File: src/rtl/pc_pkg.sv
// Shared types and constants for the fetch program counter and its return-address stack.
package pc_pkg;

  typedef enum logic [1:0] {
    PC_SEQ    = 2'b00,
    PC_TARGET = 2'b01,
    PC_ALU    = 2'b10,
    PC_TRAP   = 2'b11
  } pcsrc_e;

  localparam int unsigned PC_STEP = 4;

endpackage

File: src/rtl/pc_ras.sv
// Return-address stack: circular buffer with a next-free pointer and an occupancy count.
module pc_ras #(
  parameter int RAS_DEPTH = 4,
  parameter int XLEN      = 32
) (
  input  logic            clk,
  input  logic            rst_n,
  input  logic            push,
  input  logic            pop,
  input  logic [XLEN-1:0] data,
  output logic [XLEN-1:0] top,
  output logic            valid
);

  localparam int PW = $clog2(RAS_DEPTH);
  localparam int CW = PW + 1;

  logic [XLEN-1:0] mem [RAS_DEPTH];
  logic [PW-1:0]   ptr;
  logic [PW-1:0]   top_idx;
  logic [CW-1:0]   count;
  logic            empty;
  logic            full;
  logic            wr_en;
  logic [PW-1:0]   wr_idx;

  assign top_idx = ptr - 1'b1;
  assign empty   = (count == '0);
  assign full    = (count == CW'(RAS_DEPTH));

  // A push+pop pair on an empty stack degenerates to a plain push.
  always_comb begin
    wr_en  = 1'b0;
    wr_idx = ptr;
    if (push && (!pop || empty)) begin
      wr_en  = 1'b1;
      wr_idx = ptr;
    end else if (push && pop) begin
      wr_en  = 1'b1;
      wr_idx = top_idx;
    end
  end

  always_ff @(posedge clk) begin
    if (wr_en) mem[wr_idx] <= data;
  end

  always_ff @(posedge clk or negedge rst_n) begin
    if (!rst_n) begin
      ptr   <= '0;
      count <= '0;
    end else if (push && (!pop || empty)) begin
      ptr <= ptr + 1'b1;
      if (!full) count <= count + 1'b1;
    end else if (pop && !push && !empty) begin
      ptr   <= top_idx;
      count <= count - 1'b1;
    end
  end

  assign valid = !empty;
  assign top   = empty ? '0 : mem[top_idx];

endmodule

File: src/rtl/pc_fetch_unit.sv
// Fetch program counter: next-PC selection, misaligned-redirect trapping, fetch handshake and RAS.
module pc_fetch_unit
  import pc_pkg::*;
#(
  parameter int              XLEN         = 32,
  parameter logic [XLEN-1:0] RESET_VECTOR = '0,
  parameter int              RAS_DEPTH    = 4
) (
  input  logic            CLK,
  input  logic            Reset,
  input  logic [1:0]      PCSrc,
  input  logic [XLEN-1:0] PCTarget,
  input  logic [XLEN-1:0] ALUResult,
  input  logic [XLEN-1:0] TrapVector,
  input  logic            Stall,
  input  logic            FetchReady,
  output logic            FetchValid,
  output logic [XLEN-1:0] PC,
  output logic [XLEN-1:0] PCPlus4,
  output logic            MisalignTrap,
  output logic [XLEN-1:0] MisalignAddr,
  input  logic            CallPush,
  input  logic            RetPop,
  output logic [XLEN-1:0] RasTop,
  output logic            RasValid
);

  pcsrc_e          src;
  logic [XLEN-1:0] target;
  logic            redirect;
  logic            misalign;
  logic            hold;
  logic [XLEN-1:0] pc_next;
  logic            trap_next;

  assign src     = pcsrc_e'(PCSrc);
  assign PCPlus4 = PC + XLEN'(PC_STEP);

  always_comb begin
    target = '0;
    case (src)
      PC_TARGET: target = PCTarget;
      PC_ALU:    target = ALUResult & ~XLEN'(1);
      PC_TRAP:   target = TrapVector;
      default:   target = '0;
    endcase
  end

  // Trap vectors are trusted, so only branch/jal and jalr targets are alignment-checked.
  assign redirect = (src != PC_SEQ);
  assign misalign = redirect && (src != PC_TRAP) && (target[1:0] != 2'b00);
  assign hold     = Stall || (FetchValid && !FetchReady);

  always_comb begin
    pc_next   = PC;
    trap_next = 1'b0;
    if (!FetchValid) begin
      pc_next = PC;
    end else if (misalign) begin
      pc_next   = TrapVector;
      trap_next = 1'b1;
    end else if (redirect) begin
      pc_next = target;
    end else if (!hold) begin
      pc_next = PCPlus4;
    end
  end

  always_ff @(posedge CLK or negedge Reset) begin
    if (!Reset) begin
      PC           <= RESET_VECTOR;
      FetchValid   <= 1'b0;
      MisalignTrap <= 1'b0;
      MisalignAddr <= '0;
    end else begin
      PC           <= pc_next;
      FetchValid   <= 1'b1;
      MisalignTrap <= trap_next;
      if (trap_next) MisalignAddr <= target;
    end
  end

  pc_ras #(
    .RAS_DEPTH (RAS_DEPTH),
    .XLEN      (XLEN)
  ) u_ras (
    .clk   (CLK),
    .rst_n (Reset),
    .push  (CallPush && !Stall),
    .pop   (RetPop && !Stall),
    .data  (PCPlus4),
    .top   (RasTop),
    .valid (RasValid)
  );

endmodule

File: config.mk
export PLATFORM = asap7
export DESIGN_NAME = pc_fetch_unit
export DESIGN_NICKNAME = d
export VERILOG_FILES = /design/src/rtl/pc_pkg.sv /design/src/rtl/pc_ras.sv /design/src/rtl/pc_fetch_unit.sv
export SDC_FILE = /design/constraint.sdc
export NUM_CORES = 1
export LEC_CHECK = 0
export CELL_PAD_IN_SITES_DETAIL_PLACEMENT = 2
export CELL_PAD_IN_SITES_GLOBAL_PLACEMENT = 2
export CORE_MARGIN = 1.2
export CORE_UTILIZATION = 42
export CORNER = TC
export CTS_CLUSTER_SIZE = 16
export DETAILED_ROUTE_END_ITERATION = 8
export DONT_BUFFER_PORTS = 1
export PLACE_DENSITY = 0.82
export SETUP_SLACK_MARGIN = 50.0
export SYNTH_ARGS = -nofsm -noshare
export SYNTH_HDL_FRONTEND = slang
export SYNTH_HIERARCHICAL = 1
export SYNTH_MINIMUM_KEEP_SIZE = 0
export SYNTH_SLANG_ARGS = --single-unit
export TNS_END_PERCENT = 50
File: constraint.sdc
# times in ps, capacitances in fF
create_clock -name CLK -period 430 [get_ports CLK]
set_input_delay 21.5 -clock CLK [delete_from_list [all_inputs] [get_ports CLK]]
set_output_delay 21.5 -clock CLK [all_outputs]
set_load 1 [all_outputs]
==> results of run 1 <==
through the flow:
step                hold WS (ps)  setup WS (ps)  total power [mW]
finish                      7.34           30.4              3.07
floorplan                  0.337           53.6              2.36
global route                1.78           25.9              3.16
CTS                        0.757           43.0              3.04
global placement            9.29           48.1              2.46
detailed placement          8.62           44.0              2.49
kinds of logic (layout without fill, tap and decap cells):
logic type	Yosys count	count (layout)	synth area share (%)
and+or+nand+nor	294	295	14.5
other	2	72	0.0475
AOI/OAI and AO/OA	537	537	37.6
xor gates and xnor gates	21	21	1.84
buffers and inverters	321	496	11.1
adders and majority gates	1	1	0.111
DFF	199	199	34.9
cell type report:
class / count / share of cell area [%]
inverter: 181 / 3.87
timing repair buffer: 283 / 10.8
clock buffer: 26 / 2.69
clock inverter: 6 / 0.252
multi-input combinational: 854 / 47.9
tap: 152 / 2.13
tie: 72 / 1.51
sequential: 199 / 30.8
power breakdown:
| group | total [mW] | internal (mW) | switching, mW |
|---|---|---|---|
| Clock | 0.495 | 0.278 | 0.217 |
| Combinational | 1.49 | 0.676 | 0.817 |
| Sequential | 1.08 | 0.903 | 0.176 |
| Total | 3.07 | 1.86 | 1.21 |
final timing paths:
kind	slack, ps	to	start
setup reg to reg	49	u_ras/mem[1][18]$_DFFE_PP_	PC[3]$_DFFE_PN0P_
max in group asynchronous	341	MisalignAddr[13]$_DFFE_PN0P_	Reset
hold reg to reg	52	u_ras/mem[2][28]$_DFFE_PP_	u_ras/mem[2][28]$_DFFE_PP_
setup / recovery	30	PCPlus4[18]	PC[3]$_DFFE_PN0P_
min in group asynchronous	13	u_ras/count[1]$_DFFE_PN0P_	Reset
hold / removal	7	PC[24]$_DFFE_PN0P_	TrapVector[24]
routing by layer:
metal / up-vias / GRT usage (%)
M7: - / 0
M6: 0 / 0
M5: 0 / 3.44
M4: 164 / 6.30
M3: 1362 / 28.9
M2: 9072 / 30.9
M1: 5437 / -
layout by cell type, fill, tap and decap left out, drive strengths merged, types with 32 or more instances in the layout:
cell type / count
BUF: 309
INV: 187
DFFHQN: 128
NAND2: 106
OA211: 90
TIEHI: 72
DFFASRHQN: 71
OAI22: 71
OA21: 70
AO32: 64
AO21: 61
OR3: 55
AND2: 45
OR2: 36
OA22: 34
OA222: 32
what timing repair did:
action | CTS | global route
hold buffers | 196 | 0
setup endpoints to repair | 24 | 55
pin swaps | 15 | 14
hold endpoints to repair | 138 | 0
cloned | 1 | 0
setup buffers | 35 | 9
flip-flops by register name (all words and copies together) (netlist names):
register / count
MisalignAddr: 32
MisalignTrap: 1
u_ras/count: 3
FetchValid: 1
u_ras/ptr: 2
u_ras/mem: 128
PC: 32
worst register-to-register path: stages, from the launching register on:
cell and delay (ps):
DFFASRHQNx1 66, OR5x1 62, BUFx3 28, OR3x2 47, OR2x2 35, AOI21x1 24
BUFx3 25, BUFx6f 18, INVx2 10, AO32x1 32, AOI221x1 16
==> metrics, run 1 <==
placed insts ~1,500; io pins 235; vias per std cell about 9; Final Util 48.7%; Final Wtd Congestion 0.598; fillers roughly 2,700; M3 wire length 3.19 mm; Slew Viols, Final 0; worst-path cell chain OR5x1, BUFx3, OR3x2, OR2x2, AOI21x1, BUFx3; via count of the routed design 16,000; Peak Freq roughly 2500 MHz; worst skew pair latency between 90 and 100 ps; grt total ovfl 0; DRT Pass-1 Iters 4; DRC Markers 0; Synth cell types 41; Clock Sinks 199; GRT Total Usage 14.3%; Cell Area, Synth 184 µm²; cell count of the worst hold path 4; Clock Path Buffers 2; Die Ht ~23 µm; die area 545 µm²; Row Count 76; Critical Path AT ~380 ps; TritonCTS Buffers 17; Worst slew margin 32.4%; status finished clean; Yosys top cell area share 20.3%; footprint of the multi-input gates 99.7 µm²; Final period util between 90% and 100%; DR top layer M5; CP delay by family, top simple AND/OR/NAND/NOR gates; CTS tree built; crit path kind reg2out; Yosys top cell by area DFFHQNx1; DR WL/cell around 3.7 µm; largest net degree at the start of global routing roughly 70; worst reg2reg path depth 10; final cell count without fillers approximately 1,800; Root Driver BUFx4; CTS HTree Levels 4; fin area 208 µm²; post-synthesis instance total 1,375; number of DRC markers in iteration 0 550; vias in the first global route 14,600; Post-synth top cells INVx1 (179), DFFHQNx1 (128), NAND2x1 (106), BUFx2 (105), OA211x2 (90); endpoints failing setup 0; Layout area overhead 13.1%; Placed Instance Area 183 µm²; pwr/cell area between 10,000 and 15,000 mW/mm²; fin crit period 400 ps; crit-path most repeated cell BUFx3; global-route wire length before repair 9.50 mm; diodes inserted 0; Startpoint Class register; PortBufs 0; P_leak 158 nW; worst-margin pin slew ~220 ps; post-synthesis sequential area ratio 34.9%; worst min path class in2reg; CP max FO 5; Fin Setup TNS 0 ps; Initial Utilization 43.1%; most common cell in the synthesized netlist INVx1; Reg clk slew, reported paths just under 20 ps; CP max-delay cell DFFASRHQNx1; register area 64.2 µm²; Area contributors post-synth DFFHQNx1 (20%), DFFASRHQNx1 (15%), OA211x2 (5.7%); Worst Clk Skew 8.31 ps; Mapped Avg Cell Area between 0.1 and 0.15 µm²; WP depth 6; synthesis-stage register bit count 199; Final Routed Wirelength roughly 6.6 mm; Yosys warning count 33; RSZ-0062 raised after global routing true; Antenna Violating Nets Remaining 0; share of cells above drive strength 1 between 40% and 50%; Top FF cell, synth DFFHQNx1; CP max stage delay around 66 ps; crit end category output port; CP Data Required Time around 410 ps; total core area 428 µm²; Nets ~1,700; Hold Fails Final Rpt 0; max-cap viol count 0; VDD IR max 7.91 mV; M4 routed WL 876 µm; die width 23.3 µm; Critical path buffers and inverters 2; dpl hpwl ~3.8 mm; Async S/R FF share, synth 35.7%; M2 WL 2.32 mm
(Power assumes the default switching activity.)
==> run 2, diff against run 1 <==
--- a/config.mk
+++ b/config.mk
@@ -5,6 +5,7 @@
 export SDC_FILE = /design/constraint.sdc
 export NUM_CORES = 1
 export LEC_CHECK = 0
+export ABC_AREA = 1
 export CELL_PAD_IN_SITES_DETAIL_PLACEMENT = 2
 export CELL_PAD_IN_SITES_GLOBAL_PLACEMENT = 2
 export CORE_MARGIN = 1.2
@@ -13,7 +14,7 @@
 export CTS_CLUSTER_SIZE = 16
 export DETAILED_ROUTE_END_ITERATION = 8
 export DONT_BUFFER_PORTS = 1
-export PLACE_DENSITY = 0.82
+export PLACE_DENSITY = 0.81
 export SETUP_SLACK_MARGIN = 50.0
 export SYNTH_ARGS = -nofsm -noshare
 export SYNTH_HDL_FRONTEND = slang
==> run 2 against run 1 <==
Global-route usage decreased by 0.70 points. Design area increased by 13%. Maximum frequency decreased by 1.9%. Core utilization increased by 0.11 points. Routed wire length increased by 15%.
==> metrics, run 2 <==
Synth cell types 38; Async S/R FF share, synth between 30 and 40%; Row Count 81; worst min path class in2async; crit end category register; GRT Total Usage 13.6%; post-synthesis instance total about 1,600; Simple-Gate Fraction of Synth Area between 30% and 40%; most common cell in the synthesized netlist INVx1; Fin Setup TNS 0 ps; die area 600 µm²; Critical R2R Launch u_ras/count[2]$_DFFE_PN0P_; DR WL/cell about 3.8 µm; final cell count without fillers 2,014; Comb power frac 52.3%; Regs by FF count u_ras/mem (128), MisalignAddr (32), PC (32); post-synthesis sequential area ratio about a third; Yosys top cell by area DFFHQNx1; Clock Path Buffers 2; number of DRC markers in iteration 0 325; Area contributors post-synth DFFHQNx1 (18%), DFFASRHQNx1 (13%), AOI21x1 (9.8%); Nets 1,944; total core area 482 µm²; commonest non-fill, non-tap cell in the layout BUFx2; PortBufs 0; clock power share between 15 and 20%; vias in the first global route 14,900; worst reg2reg path depth 8; most frequent cells in the layout BUFx2 (271), INVx1 (218), NOR2x1 (211), AOI21x1 (173), DFFHQNx1 (128); Int Pwr 2.03 mW; pwr/cell area 15,400 mW/mm²; largest family of logic cells by synthesized area simple AND/OR/NAND/NOR gates; TritonCTS Buffers 17; Final period util 94.7%; Final Routed Wirelength 7.57 mm; global-route wire length before repair between 9 and 10 mm; vias per std cell ~8; Root Driver BUFx8; fin worst setup slack 22.7 ps; CTS HTree Levels 4; status finished clean; io pins 235; RSZ-0062 raised after global routing true; Startpoint Class register; flop2flop setup slack 23 ps; VDD IR max 5.51 mV; die width 24.5 µm; via count of the routed design roughly 16,000; Mapped Avg Cell Area 0.132 µm²; fin crit period 407 ps; DRT Pass-1 Iters 4; largest net degree at the start of global routing 78; worst skew pair latency roughly 83 ps; CP max FO 64; Final Wtd Congestion 0.571; Clock Sinks 199; Slew Viols, Final 0; diodes inserted 0; endpoints failing setup 0; DRC Markers 0; share of cells above drive strength 1 ~30%; dpl ws between 60 and 70 ps; max reg flops around 130; R2R Path End u_ras/mem[3][11]$_DFFE_PP_; Yosys warning count 33; Critical Path AT 470 ps; Layout area overhead 14.8%; fillers between 3,000 and 4,000; Worst Clk Skew 8.16 ps; P_leak 165 nW; largest reg by FF count u_ras/mem; Die Ht between 20 and 25 µm; grt total ovfl 0; Adder-Cell Fraction of Synth Area 0.0996%; worst-margin pin slew 181 ps; Antenna Violating Nets Remaining 0; Reg clk slew, reported paths 18 ps; CTS tree built; Sw Pwr 1.59 mW; Compound-Gate Fraction of Synth Area roughly a quarter; max-cap viol count 0; synthesis-stage register bit count 199; placed insts 1,672; Peak Freq 2460 MHz; CP Data Required Time 493 ps; Hold Fails Final Rpt 0; xor/xnor cell area share of the yosys netlist under 10%; Yosys top cell area share 18.2%; crit path kind reg2reg; dpl hpwl approximately 3.7 mm; Initial Utilization 42.5%; Reg power frac between 20% and 30%; Post-synth top cells INVx1 (219), NOR2x1 (215), AOI21x1 (173), DFFHQNx1 (128), NAND2x1 (118); Worst slew margin a little over two fifths; Top FF cell, synth DFFHQNx1; Cell Area, Synth 205 µm²; sw frac 43.9%
==> run 2: cell types whose count changed in the layout (fill, tap and decap cells not counted), sizes merged, moves of 46 or more <==
| cell | before | now |
|---|---|---|
| AO21 | 61 | 14 |
| OR3 | 55 | 3 |
| AO22 | 27 | 73 |
| AOI21 | 12 | 173 |
| NOR3 | 6 | 130 |
| OAI21 | 11 | 59 |
| OA211 | 90 | 0 |
| BUF | 309 | 366 |
| INV | 187 | 236 |
| AO32 | 64 | 0 |
| NOR2 | 10 | 240 |
| OAI22 | 71 | 6 |
==> run 2: per-layer routing <==
layer	wire, µm	up-vias	track usage (%)
M1	-	5473	-
M2	2580	9349	30.0
M3	3750	1371	27.4
M4	1020	181	6.16
M5	216	0	2.67
M6	0	0	0
M7	0	-	0
==> run 2: how the worst max path moves through the flow <==
stage                                       endpoint  cells past startpoint  slack, ps                  startpoint
after global placement     u_ras/mem[3][7]$_DFFE_PP_                      7         72  u_ras/count[2]$_DFFE_PN0P_
after floorplan           u_ras/mem[0][28]$_DFFE_PP_                      9         98           PC[2]$_DFFE_PN0P_
after detailed placement   u_ras/mem[3][4]$_DFFE_PP_                      7         69  u_ras/count[2]$_DFFE_PN0P_
final                     u_ras/mem[3][11]$_DFFE_PP_                      8         23  u_ras/count[2]$_DFFE_PN0P_
after CTS                                PCPlus4[20]                      7         44          PC[15]$_DFFE_PN0P_
after global routing      u_ras/mem[3][11]$_DFFE_PP_                      8         18  u_ras/count[2]$_DFFE_PN0P_
==> run 2: worst max-delay path, stage by stage, from the launching register on <==
cell         delay, ps
DFFASRHQNx1         84
INVx2               24
OAI21x1             38
NOR2x2              37
INVx1               17
OAI21x1             22
BUFx12f             35
NOR3x1              52
NOR2x1              21
==> run 2: cells by family (layout without fill, tap and decap cells) <==
group | count (synthesis) | count (layout)
DFF | 199 | 199
AOI/OAI and AO/OA | 406 | 406
other | 2 | 72
buffers and inverters | 376 | 603
and+or+nand+nor | 544 | 544
xor gates and xnor gates | 27 | 27
adders and majority gates | 1 | 1
==> run 2: cell type report <==
cell class / count / area [µm²] / area share, %
clock buffers: 24 / 7.73 / 3.29
clock inverters: 8 / 0.977 / 0.415
inverters: 229 / 10.3 / 4.38
multi-input cells: 978 / 116 / 49.3
flip-flops and latches: 199 / 64.2 / 27.3
well taps: 162 / 4.72 / 2.01
tie cells: 72 / 3.15 / 1.34
repair buffers: 342 / 28.1 / 12.0
==> run 2: per-stage QoR <==
step	power (mW)	cell area, µm²	hold slack (ps)	util (%)
finish	3.62	235	10.8	48.8
global placement	2.72	202	2.35	41.9
detailed placement	2.75	202	2.66	41.9
global route	3.73	235	7.87	48.8
floorplan	2.61	208	0.337	-
CTS	3.50	232	0.404	48.2
==> run 2: timing repair <==
item / CTS / global route
setup endpoints to repair: 39 / 69
setup buffers: 12 / 23
pin swaps: 0 / 9
hold buffers: 272 / 1
gates cloned: 0 / 2
endpoints found under the hold margin: 136 / 1
==> run 2: power groups by stage <==
| stage | combinational, mW | clock (mW) | sequential, mW |
|---|---|---|---|
| finish | 1.89 | 0.651 | 1.07 |
| global route | 1.98 | 0.666 | 1.08 |
| CTS | 1.80 | 0.645 | 1.05 |
| detailed placement | 1.68 | 0 | 1.08 |
| global placement | 1.65 | 0 | 1.07 |
| floorplan | 1.56 | 0 | 1.05 |
